### src/rtl/fp_sub_correct_if.sv
// fp_sub_correct_if: digit stream, flag capture and ROM bus around the correction stage
interface fp_sub_correct_if #(
  parameter int RADIX  = 32,
  parameter int DIGITS = 14
);
  localparam int AW = $clog2(DIGITS);
  logic             start;
  logic             digit_in_valid;
  logic [RADIX-1:0] digit_in;
  logic             sub_done;
  logic             sub_flag;
  logic             sub_carry;
  logic [AW-1:0]    const_addr;
  logic [RADIX-1:0] const_digit;
  logic             digit_out_valid;
  logic [RADIX-1:0] digit_out;
  logic             carry_out;
  logic             flag_out;
  logic             sub_carry_out;
  logic             err;
  logic             done;
  modport slave (
    input  start, digit_in_valid, digit_in, sub_done, sub_flag, sub_carry, const_digit,
    output const_addr, digit_out_valid, digit_out, carry_out, flag_out, sub_carry_out, err, done
  );
  modport master (
    output start, digit_in_valid, digit_in, sub_done, sub_flag, sub_carry, const_digit,
    input  const_addr, digit_out_valid, digit_out, carry_out, flag_out, sub_carry_out, err, done
  );
endinterface

### src/rtl/fp_sub_correct.sv
// fp_sub_correct: buffers a digit-serial difference and re-streams it minus the modulus when flagged
module fp_sub_correct #(
  parameter int RADIX  = 32,
  parameter int DIGITS = 14
) (
  input logic              clk,
  input logic              rst,
  fp_sub_correct_if.slave  bus
);
  localparam int CW = $clog2(DIGITS + 1);
  localparam int AW = $clog2(DIGITS);
  typedef enum logic [2:0] {IDLE, LOAD, PRE, EMIT, FIN} state_t;
  state_t           state_q, state_d;
  logic [CW-1:0]    wr_cnt_q, rd_cnt_q;
  logic [RADIX-1:0] mem_q [DIGITS];
  logic             borrow_q, flag_q, carry_q, flag_seen_q;
  logic [AW-1:0]    const_addr_q;
  logic [RADIX-1:0] digit_out_q;
  logic             digit_out_valid_q, carry_out_q, flag_out_q, sub_carry_out_q, err_q, done_q;
  logic [RADIX:0]   diff;
  logic             go, wr, cap, last;
  // Decode events, next state and the borrow-propagating digit subtraction
  always_comb begin
    go      = state_q == IDLE && bus.start;
    wr      = state_q == LOAD && bus.digit_in_valid && wr_cnt_q < CW'(DIGITS);
    cap     = (state_q == LOAD || state_q == PRE) && bus.sub_done && !flag_seen_q;
    last    = rd_cnt_q == CW'(DIGITS - 1);
    diff    = {1'b0, mem_q[AW'(rd_cnt_q)]} - {1'b0, bus.const_digit & {RADIX{flag_q}}}
              - {{RADIX{1'b0}}, borrow_q};
    state_d = go ? LOAD :
              (state_q == LOAD && wr_cnt_q == CW'(DIGITS) && flag_seen_q) ? PRE :
              state_q == PRE ? EMIT :
              (state_q == EMIT && last) ? FIN :
              state_q == FIN ? IDLE : state_q;
  end
  // Digit buffer; contents are always rewritten before being read, so no reset
  always_ff @(posedge clk) begin
    if (wr) mem_q[AW'(wr_cnt_q)] <= bus.digit_in;
  end
  // Control, capture and output registers
  always_ff @(posedge clk or negedge rst) begin
    if (!rst) begin
      state_q           <= IDLE;
      wr_cnt_q          <= '0;
      rd_cnt_q          <= '0;
      borrow_q          <= 1'b0;
      flag_q            <= 1'b0;
      carry_q           <= 1'b0;
      flag_seen_q       <= 1'b0;
      const_addr_q      <= '0;
      digit_out_q       <= '0;
      digit_out_valid_q <= 1'b0;
      carry_out_q       <= 1'b0;
      flag_out_q        <= 1'b0;
      sub_carry_out_q   <= 1'b0;
      err_q             <= 1'b0;
      done_q            <= 1'b0;
    end else begin
      state_q           <= state_d;
      digit_out_valid_q <= state_q == EMIT;
      done_q            <= state_q == FIN;
      if (go) begin
        wr_cnt_q        <= '0;
        rd_cnt_q        <= '0;
        borrow_q        <= 1'b0;
        flag_q          <= 1'b0;
        carry_q         <= 1'b0;
        flag_seen_q     <= 1'b0;
        err_q           <= 1'b0;
        carry_out_q     <= 1'b0;
        flag_out_q      <= 1'b0;
        sub_carry_out_q <= 1'b0;
      end
      if (wr) wr_cnt_q <= wr_cnt_q + 1'b1;
      if (state_q == LOAD && bus.digit_in_valid && !wr) err_q <= 1'b1;
      if (cap) begin
        flag_q      <= bus.sub_flag;
        carry_q     <= bus.sub_carry;
        flag_seen_q <= 1'b1;
      end
      if (state_q == PRE) const_addr_q <= '0;
      if (state_q == EMIT) begin
        if (!last) const_addr_q <= AW'(rd_cnt_q + 1'b1);
        digit_out_q <= diff[RADIX-1:0];
        borrow_q    <= diff[RADIX];
        rd_cnt_q    <= rd_cnt_q + 1'b1;
      end
      if (state_q == FIN) begin
        carry_out_q     <= borrow_q;
        flag_out_q      <= flag_q;
        sub_carry_out_q <= carry_q;
      end
    end
  end
  assign bus.const_addr      = const_addr_q;
  assign bus.digit_out_valid = digit_out_valid_q;
  assign bus.digit_out       = digit_out_q;
  assign bus.carry_out       = carry_out_q;
  assign bus.flag_out        = flag_out_q;
  assign bus.sub_carry_out   = sub_carry_out_q;
  assign bus.err             = err_q;
  assign bus.done            = done_q;
endmodule

### src/flat_wrapper.sv
// flat-port wrapper written by rule: the top's interface ports become plain ports
module fp_sub_correct_flat 
#(
  parameter int RADIX  = 32,
  parameter int DIGITS = 14
)
  (clk, rst, bus_start, bus_digit_in_valid, bus_digit_in, bus_sub_done, bus_sub_flag, bus_sub_carry, bus_const_digit, bus_const_addr, bus_digit_out_valid, bus_digit_out, bus_carry_out, bus_flag_out, bus_sub_carry_out, bus_err, bus_done);
  fp_sub_correct_if #(.RADIX(RADIX), .DIGITS(DIGITS)) bus_i ();
  input logic clk;
  input logic rst;
  input wire logic [$bits(bus_i.start)-1:0] bus_start;
  input wire logic [$bits(bus_i.digit_in_valid)-1:0] bus_digit_in_valid;
  input wire logic [$bits(bus_i.digit_in)-1:0] bus_digit_in;
  input wire logic [$bits(bus_i.sub_done)-1:0] bus_sub_done;
  input wire logic [$bits(bus_i.sub_flag)-1:0] bus_sub_flag;
  input wire logic [$bits(bus_i.sub_carry)-1:0] bus_sub_carry;
  input wire logic [$bits(bus_i.const_digit)-1:0] bus_const_digit;
  output wire logic [$bits(bus_i.const_addr)-1:0] bus_const_addr;
  output wire logic [$bits(bus_i.digit_out_valid)-1:0] bus_digit_out_valid;
  output wire logic [$bits(bus_i.digit_out)-1:0] bus_digit_out;
  output wire logic [$bits(bus_i.carry_out)-1:0] bus_carry_out;
  output wire logic [$bits(bus_i.flag_out)-1:0] bus_flag_out;
  output wire logic [$bits(bus_i.sub_carry_out)-1:0] bus_sub_carry_out;
  output wire logic [$bits(bus_i.err)-1:0] bus_err;
  output wire logic [$bits(bus_i.done)-1:0] bus_done;
  assign bus_i.start = bus_start;
  assign bus_i.digit_in_valid = bus_digit_in_valid;
  assign bus_i.digit_in = bus_digit_in;
  assign bus_i.sub_done = bus_sub_done;
  assign bus_i.sub_flag = bus_sub_flag;
  assign bus_i.sub_carry = bus_sub_carry;
  assign bus_i.const_digit = bus_const_digit;
  assign bus_const_addr = bus_i.const_addr;
  assign bus_digit_out_valid = bus_i.digit_out_valid;
  assign bus_digit_out = bus_i.digit_out;
  assign bus_carry_out = bus_i.carry_out;
  assign bus_flag_out = bus_i.flag_out;
  assign bus_sub_carry_out = bus_i.sub_carry_out;
  assign bus_err = bus_i.err;
  assign bus_done = bus_i.done;
  fp_sub_correct #(.RADIX(RADIX), .DIGITS(DIGITS)) u_core (.clk(clk), .rst(rst), .bus(bus_i));
endmodule
### config.mk
export PLATFORM = asap7
export DESIGN_NAME = fp_sub_correct_flat
export DESIGN_NICKNAME = d
export VERILOG_FILES = /design/src/rtl/fp_sub_correct_if.sv /design/src/rtl/fp_sub_correct.sv /design/src/flat_wrapper.sv
export SDC_FILE = /design/constraint.sdc
export NUM_CORES = 1
export LEC_CHECK = 0
export BUFFER_PORTS_ARGS = -buffer_cell BUFx2_ASAP7_75t_R
export CORE_MARGIN = 1
export CORE_UTILIZATION = 51
export CORNER = TC
export DETAILED_ROUTE_END_ITERATION = 16
export HOLD_SLACK_MARGIN = 2.0
export PLACE_DENSITY = 0.69
export SLEW_MARGIN = 20
export SYNTH_ARGS = -nofsm -noshare
export SYNTH_HDL_FRONTEND = slang
export SYNTH_SLANG_ARGS = --single-unit
### constraint.sdc
# times in ps, capacitances in fF
create_clock -name clk -period 880 [get_ports clk]
set_clock_uncertainty 15 [all_clocks]
set_input_delay 0 -clock clk [delete_from_list [all_inputs] [get_ports clk]]
set_output_delay 0 -clock clk [all_outputs]
set_load 2 [all_outputs]
==> flow_summary.yaml, run 1 <==
synthesis:
  synth_warnings: 1
  synth_cell_types: 48
  synth_seq_cells: 505
  async_reset_ff_share_pct: 11.3
  synth_flop_cell: "DFFHQNx1"
  syn_area_sq_um: 387
  yosysSeqAreaShare_pct: 39.4
  synth.avg_cell_area_sq_um: 0.128
  syn-instance-count: 3014
cells_and_area:
  antennaDiodeCount: 0
  final_cells: 3558
  syn2layout_area_growth_pct: 9.80
  mostFrequentLayoutCell: "AO21x1"
  nets: 3356
  final_area_sq_um: 425
  layout_common_cells: "552 x AO21x1, 448 x DFFHQNx1, 391 x BUFx2"
  drive_gt1_share_pct: 32.5
placement:
  hpwl_um: 5230
  dpl.cell_count: 3224
  place_congestion: 0.574
  place_ws_ps: 166
  placed_area_sq_um: 390
  io_buffer_count: 112
worst_hold_path:
  worstHoldPathType: "in2reg"
setup_path:
  crit_family: "simple AND/OR/NAND/NOR gates"
  critPathRequiredTime_ps: 941
  slowest_stage: "DFFASRHQNx1"
  max_stage_delay_ps: 77
  cp_max_fo: 96
  critPathKind: "reg2reg"
  end_kind: "flop"
  startpoint_type: "flop"
  path_common_cell: "BUFx24"
  crit_chain: "BUFx24 -> BUFx24 -> BUFx24 -> AND2x2 -> OA211x2 -> AOI211x1 -> NOR3x1 -> OR4x1 -> XNOR2x1 -> AND4x1 -> OA211x2 -> OR3x1 -> AO32x1 -> XOR2x2 -> AO21x1"
  cp.arrival_ps: 914
  crit_buf_inv: 3
power_and_ir_drop:
  pwr_density_cell_nw_per_um2: 11100
  leakage_nw: 347
  irDropWorstVdd_mv: 7.96
floorplanning:
  die_h_um: 29.5
  die_area_sq_um: 872
  row_count: 101
  initial_core_util_pct: 51.6
  core_area_sq_um: 750
  die_w_um: 29.5
  ios: 113
routing:
  dr.pass1.iters: 5
  route.vias.total: 27418
  drc_errors: 0
  routed_wl_um: 8550
  wire_per_inst_um: 2.40
  via_per_inst: 7.71
  ant_nets: 0
  drtIter0Drc: 564
timing:
  tns_ps: 0
  setup_viol_count_final: 0
  min_period_ps: 853
  slew_viol_final: 0
  rsz0062_at_grt: "no"
  hold_viol_final: 0
  tightest_slew_ps: 249
  min_period_over_period_pct: 96.9
  worst_slack_ps: 27.1
  slew_headroom_pct: 22.3
  max_freq_ghz: 1.17
flow_run:
  cap_violations: 0
cts:
  clk_pin_slew_ps: 18
  cts_tree: "built"
  cts_sinks: 505
  h-tree-depth: 1
  clock_latency_ps: 103
  clk_path_buf_depth: 3
  clockRootBuffer: "BUFx8"
  cts_made_buffers: 28
global_routing:
  gr-total-overflow: 0
  grtUsageTotal_pct: 11.6
  first_global_vias: 24647
  grt_pass1_wl_um: 13100
  grt_max_degree: 261
status:
  status: "complete, no violations"
cells in the mapped netlist (all sizes together) (6+ instances only):
library cell | instances | area, sq um
XNOR2 | 34 | 5.48
NOR2 | 372 | 32.5
OAI21 | 48 | 5.60
AND2 | 196 | 17.1
BUF | 239 | 19.0
AO21 | 552 | 48.3
OR4 | 21 | 2.14
NOR3 | 6 | 0.962
AOI221 | 8 | 1.63
NAND2 | 243 | 21.3
AOI22 | 8 | 1.17
OAI22 | 9 | 1.31
AO22 | 24 | 3.15
AO32 | 13 | 1.52
OR2 | 40 | 3.50
AND5 | 8 | 0.933
AND4 | 22 | 2.27
OA211 | 112 | 13.1
AO211 | 6 | 1.40
OR3 | 61 | 5.34
NAND3 | 13 | 2.08
AOI211 | 9 | 1.57
MAJ | 13 | 1.71
DFFHQN | 448 | 131
XOR2 | 31 | 4.97
AOI21 | 25 | 2.92
INV | 164 | 7.25
AO221 | 15 | 2.19
AND3 | 51 | 4.46
DFFASRHQN | 57 | 21.6
OA21 | 137 | 14.0
layer usage:
| layer | global-route usage, % | wire length, um |
|---|---|---|
| M6 | 0 | 0 |
| M5 | 1.24 | 108 |
| M3 | 23.0 | 3980 |
| M4 | 2.45 | 951 |
| M7 | 0 | 0 |
| M2 | 29.7 | 3510 |
area by class of cell:
type	instances	area, sq um
clock buffers	42	11.7
clock inverters	10	1.55
fillers	3819	325
inverters	164	7.29
multi-input cells	2105	208
flip-flops and latches	505	152
well taps	253	7.38
tie cells	57	2.49
repair buffers	422	33.8
logic make-up (layout without fill, tap and decap cells):
family	Yosys count	in the layout	share of synthesized area, %
XOR/XNOR	65	65	2.70
other	1	57	0.0113
buffers and inverters	403	638	6.80
AND/OR/NAND/NOR	1034	1034	24.0
flip-flops	505	505	39.4
AO/OA/AOI/OAI	991	991	26.6
adder cells (fa/ha/maj)	15	15	0.547
what timing repair did:
item	in CTS	in global routing
setup buffers	0	0
endpoints found under the hold margin	544	0
hold buffers	279	0
setup endpoints to repair	0	0
per-stage QoR:
step                      util [%]  power [mW]  hold slack (ps)
after CTS                     56.5        4.70             2.10
after global placement        52.0        4.07             12.5
final                         56.6        4.72             8.06
after floorplan                  -        3.84            -36.2
after detailed placement      52.0        4.10             12.7
after global routing          56.6        4.88             5.55
worst reg2reg max path, stage by stage, from the launching register on:
cell         delay (ps)
DFFASRHQNx1          77
BUFx24               42
BUFx24               53
BUFx24               97
AND2x2              124
OA211x2              43
AOI211x1             45
NOR3x1               34
OR4x1                49
XNOR2x1              38
AND4x1               29
OA211x2              41
OR3x1                48
AO32x1               42
XOR2x2               34
AO21x1               18
report_power, final:
group / leakage (nW) / internal (mW) / switching [mW]
combinational: 217 / 1.44 / 1.30
clock: 19.4 / 0.287 / 0.246
sequential: 111 / 1.23 / 0.217
total: 347 / 2.96 / 1.76
flip-flops by register name (all words and copies together), names as in the netlist, 3 cells and up:
register and flops:
u_core.mem_q 448, u_core.wr_cnt_q 4, u_core.rd_cnt_q 4, u_core.bus.const_addr 4, u_core.state_q 3, u_core.bus.digit_out 32
worst paths after layout:
kind                                    start                       end  slack, ps  cells after the start
max                        u_core.rd_cnt_q[0]  u_core.bus.digit_out[17]         27                     15
min                          bus_digit_in[24]       u_core.mem_q[9][24]          8                      7
max reg2reg                u_core.rd_cnt_q[0]  u_core.bus.digit_out[17]         27                     15
min reg2reg                    u_core.bus.err            u_core.bus.err         41                      1
max in group asynchronous                 rst            u_core.bus.err        760                     10
min in group asynchronous                 rst   u_core.bus.digit_out[7]         23                     10
Note: power is estimated with default switching activity, not from simulation.
==> run 2, diff against run 1 <==
CTS_BUF_LIST = BUFx4_ASAP7_75t_R BUFx8_ASAP7_75t_R BUFx16f_ASAP7_75t_R   (was unset)
TNS_END_PERCENT = 30   (was unset)
==> flow_summary.yaml, run 2 (synthesized netlist as in run 1, its figures left out) <==
timing:
  setup_viol_count_final: 0
  worst_slack_ps: 17.2
  min_period_over_period_pct: 98.0
  min_period_ps: 863
  hold_viol_final: 0
  slew_headroom_pct: 21.6
  rsz0062_at_grt: "no"
  slew_viol_final: 0
  max_freq_ghz: 1.16
  tightest_slew_ps: 251
  tns_ps: 0
cts:
  clk_pin_slew_ps: 24
  ctsHoldBuffers: 280
  cts_sinks: 505
  clk_path_buf_depth: 3
  postCtsSetupBuffers: 0
  cts_made_buffers: 28
  clock_latency_ps: 104
  clockRootBuffer: "BUFx8"
  h-tree-depth: 1
  cts_tree: "built"
setup_path:
  end_kind: "flop"
  cp.arrival_ps: 924
  startpoint_type: "flop"
  critPathKind: "reg2reg"
  cp_max_fo: 96
  critPathRequiredTime_ps: 941
power_and_ir_drop:
  power_frac_comb_pct: 58.4
  p_sw_mw: 1.76
  leakage_nw: 346
  clkPwrFrac_pct: 10.8
  irDropWorstVdd_mv: 7.94
  pwr_density_cell_nw_per_um2: 11100
  intPower_mw: 2.93
  finalPower_mw: 4.70
  seqPwrFrac_pct: 30.8
  swShare_pct: 37.5
cells_and_area:
  mostFrequentLayoutCell: "AO21x1"
  antennaDiodeCount: 0
  nets: 3357
  postLayoutCoreUtil_pct: 56.5
  syn2layout_area_growth_pct: 9.60
  largest_reg_flops: 448
  drive_gt1_share_pct: 32.5
  regMostFlops: "u_core.mem_q"
  layout_common_cells: "552 x AO21x1, 448 x DFFHQNx1, 391 x BUFx2"
  final_cells: 3559
floorplanning:
  die_w_um: 29.5
  row_count: 101
  die_h_um: 29.5
  core_area_sq_um: 750
  ios: 113
  initial_core_util_pct: 51.6
  die_area_sq_um: 872
placement:
  hpwl_um: 5230
  place_congestion: 0.574
  place_ws_ps: 166
  io_buffer_count: 112
  dpl.cell_count: 3224
global_routing:
  grt_use_m2_pct: 29.7
  grtUsagem4_pct: 2.46
  use_m3_pct: 22.9
  gr-max-usage-layer: "M2"
  gr-total-overflow: 0
  grt_pass1_wl_um: 13100
  grtUsageTotal_pct: 11.5
  grt_max_degree: 261
  first_global_vias: 24591
status:
  status: "complete, no violations"
routing:
  drc_errors: 0
  wire_per_inst_um: 2.40
  ant_nets: 0
  dr.pass1.iters: 4
  route.vias.total: 27366
  via_per_inst: 7.69
  drtIter0Drc: 626
  routed_wl_um: 8530
flow_run:
  cap_violations: 0
worst_hold_path:
  worstHoldPathType: "in2reg"
## run 2: changes by cell type in the layout (fill, tap and decap cells not counted), sizes merged
| cell | delta |
|---|---|
| INV | +5 |
| BUF | -4 |
## run 2: layout make-up
| class | instances | area [sq um] |
|---|---|---|
| multi-input cells | 2105 | 208 |
| well taps | 253 | 7.38 |
| flip-flops and latches | 505 | 152 |
| fillers | 3822 | 326 |
| repair buffers | 423 | 33.8 |
| inverters | 164 | 7.29 |
| clock inverters | 15 | 1.84 |
| clock buffers | 37 | 10.6 |
| tie cells | 57 | 2.49 |
## run 2: metal layers
layer / up-vias / wire length, um
M7: - / 0
M6: 0 / 0
M5: 0 / 108
M4: 101 / 964
M3: 1508 / 3970
M2: 15083 / 3490
M1: 10674 / -
## run 2: per-stage QoR
stage | instance area (sq um) | hold slack [ps]
after floorplan | 389 | -36.2
after global placement | 390 | 12.5
after detailed placement | 390 | 12.7
after CTS | 423 | 2.51
after global routing | 424 | 5.20
final | 424 | 3.74
## run 2: path summary, 6_finish.rpt
kind | startpoint | to | slack, ps | cells past startpoint
max in group asynchronous | rst | u_core.bus.sub_carry_out | 760 | 10
min in group asynchronous | rst | u_core.bus.digit_out[7] | 23 | 10
min reg2reg | u_core.bus.err | u_core.bus.err | 41 | 1
min | bus_digit_in[27] | u_core.mem_q[4][27] | 4 | 7
max | u_core.rd_cnt_q[0] | u_core.bus.digit_out[17] | 17 | 15
max reg2reg | u_core.rd_cnt_q[0] | u_core.bus.digit_out[17] | 17 | 15
## run 2: worst max-delay path, stage by stage, from the launching register on
cell and delay (ps):
DFFASRHQNx1 78, BUFx24 42, BUFx24 44, BUFx24 58, AND2x2 67, OA211x2 42, AOI211x1 46, NOR3x1 33
OR4x1 49, XNOR2x1 38, AND4x1 27, OA211x2 41, OR3x1 48, AO32x1 41, XOR2x2 34, AO21x1 18
## run 2: power by group through the flow
| stage | Sequential [mW] | Clock [mW] | Combinational (mW) |
|---|---|---|---|
| 6_report | 1.45 | 0.507 | 2.74 |
| 5_1_grt | 1.46 | 0.530 | 2.86 |
| 4_1_cts | 1.45 | 0.511 | 2.71 |
| 3_5_place_dp | 1.47 | 0 | 2.63 |
| 3_3_place_gp | 1.47 | 0 | 2.60 |
| 2_1_floorplan | 1.44 | 0 | 2.40 |
==> run 3, diff against run 2 <==
REMOVE_ABC_BUFFERS = 1   (was unset)
==> flow_summary.yaml, run 3 (synthesized netlist as in run 1, its figures left out) <==
setup_path:
  end_kind: "flop"
  cp.arrival_ps: 839
  worst-r2r-setup-slack_ps: 107
  r2r_start: "u_core.rd_cnt_q[0]"
  cp-endpoint: "u_core.bus.digit_out[17]"
  r2r-end: "u_core.bus.digit_out[17]"
  startpoint_type: "flop"
  reg2regPathDepth: 13
  critPathRequiredTime_ps: 946
  critPathKind: "reg2reg"
  cp-startpoint: "u_core.rd_cnt_q[0]"
  cp_max_fo: 96
timing:
  rsz0062_at_grt: "no"
  slew_viol_final: 0
  max_freq_ghz: 1.29
  tns_ps: 0
  timing.hold.ws_ps: 8.55
  setup_viol_count_final: 0
  min_period_over_period_pct: 87.8
  tightest_slew_ps: 307
  min_period_ps: 773
  hold_viol_final: 0
  worst_slack_ps: 107
  slew_headroom_pct: 4.19
floorplanning:
  die_w_um: 29.5
  die_area_sq_um: 872
  initial_core_util_pct: 51.6
  die_h_um: 29.5
  row_count: 101
  core_area_sq_um: 750
  ios: 113
cells_and_area:
  syn2layout_area_growth_pct: 9.29
  final_area_sq_um: 423
  antennaDiodeCount: 0
  largest_reg_flops: 448
  mostFrequentLayoutCell: "AO21x1"
  drive_gt1_share_pct: 32.5
  nets: 3359
  regMostFlops: "u_core.mem_q"
  layout_common_cells: "552 x AO21x1, 448 x DFFHQNx1, 388 x BUFx2"
  fillers: 3891
  final_cells: 3559
global_routing:
  gr-total-overflow: 0
  grtUsageTotal_pct: 12.2
  first_global_vias: 24606
  grt_pass1_wl_um: 13600
  grt_max_degree: 125
placement:
  placed_area_sq_um: 390
  place_congestion: 0.583
  io_buffer_count: 112
  hpwl_um: 5530
  dpl.cell_count: 3229
  place_ws_ps: 167
cts:
  cts_made_buffers: 28
  clk_pin_slew_ps: 20
  ctsHoldBuffers: 276
  clock_latency_ps: 101
  ctsResizeCount: 0
  cts_tree: "built"
  postCtsSetupBuffers: 0
  clockRootBuffer: "BUFx8"
  cts_sinks: 505
  h-tree-depth: 1
  clk_path_buf_depth: 3
routing:
  m2_length_um: 3510
  route.vias.total: 28046
  route.m4.wl_um: 995
  drc_errors: 0
  drtIter0Drc: 539
  ant_nets: 0
  wire_per_inst_um: 2.53
  via_per_inst: 7.88
  wl_m3_um: 4310
  routed_wl_um: 9010
  dr.pass1.iters: 4
worst_hold_path:
  worstHoldPathType: "in2reg"
power_and_ir_drop:
  pwr_density_cell_nw_per_um2: 11100
  leakage_nw: 345
  irDropWorstVdd_mv: 5.89
flow_run:
  cap_violations: 0
status:
  status: "complete, no violations"
## run 3: cell types whose count changed in the layout (fill, tap and decap cells not counted), moves of 3 or more
cell,change
BUFx3,+13
BUFx6f,-10
BUFx16f,+3
BUFx2,-3
BUFx24,-3
BUFx4,+3
CKINVDCx5p33,-3
## run 3: routing by layer
metal / GRT usage (%) / up-vias / part of all wire (%)
M3: 24.7 / 1752 / 48
M6: 0 / 0 / 0
M1: - / 10679 / -
M4: 1.69 / 142 / 11
M5: 1.88 / 0 / 2.2
M7: 0.00641 / - / 0
M2: 30.8 / 15473 / 39
## run 3: worst max-delay path: stages, from the launching register on
cell	delay, ps
DFFASRHQNx1	112
INVx3	56
BUFx10	54
AO21x1	59
AO221x1	34
OA21x2	30
XNOR2x2	34
XNOR2x2	42
OA211x2	45
OA211x2	38
OR3x1	47
AO32x1	41
XOR2x2	34
AO21x1	18
## run 3: worst min-delay path by stage
stage | from | end | slack, ps | cells past startpoint
after floorplan | rst | u_core.borrow_q | -36 | 0
after global placement | bus_sub_flag | u_core.flag_q | 13 | 2
after detailed placement | rst | u_core.bus.digit_out[5] | 4 | 1
after CTS | bus_sub_flag | u_core.flag_q | 2 | 8
after global routing | bus_sub_flag | u_core.flag_q | 5 | 8
final | bus_digit_in[17] | u_core.mem_q[13][17] | 9 | 7
## run 3: area by class of cell
type / instances / area [sq um] / area share (%)
Tap cell: 253 / 7.38 / 1.75
Clock buffer: 39 / 10.8 / 2.55
Clock inverter: 11 / 0.846 / 0.200
Tie cell: 57 / 2.49 / 0.590
Multi-Input combinational cell: 2105 / 208 / 49.2
Inverter: 164 / 7.29 / 1.72
Sequential cell: 505 / 152 / 36.0
Timing Repair Buffer: 425 / 33.5 / 7.93
## run 3: metrics by stage
stage                     power (mW)  util (%)
final                           4.70      56.4
after global routing            4.85      56.4
after CTS                       4.68      56.2
after detailed placement        4.11      52.0
after global placement          4.08      51.9
after floorplan                 3.83         -
## run 3: power by group
part	internal (mW)	switching [mW]	total (mW)
logic	1.43	1.32	2.75
clock network	0.262	0.243	0.504
registers	1.23	0.221	1.45
total	2.92	1.78	4.70
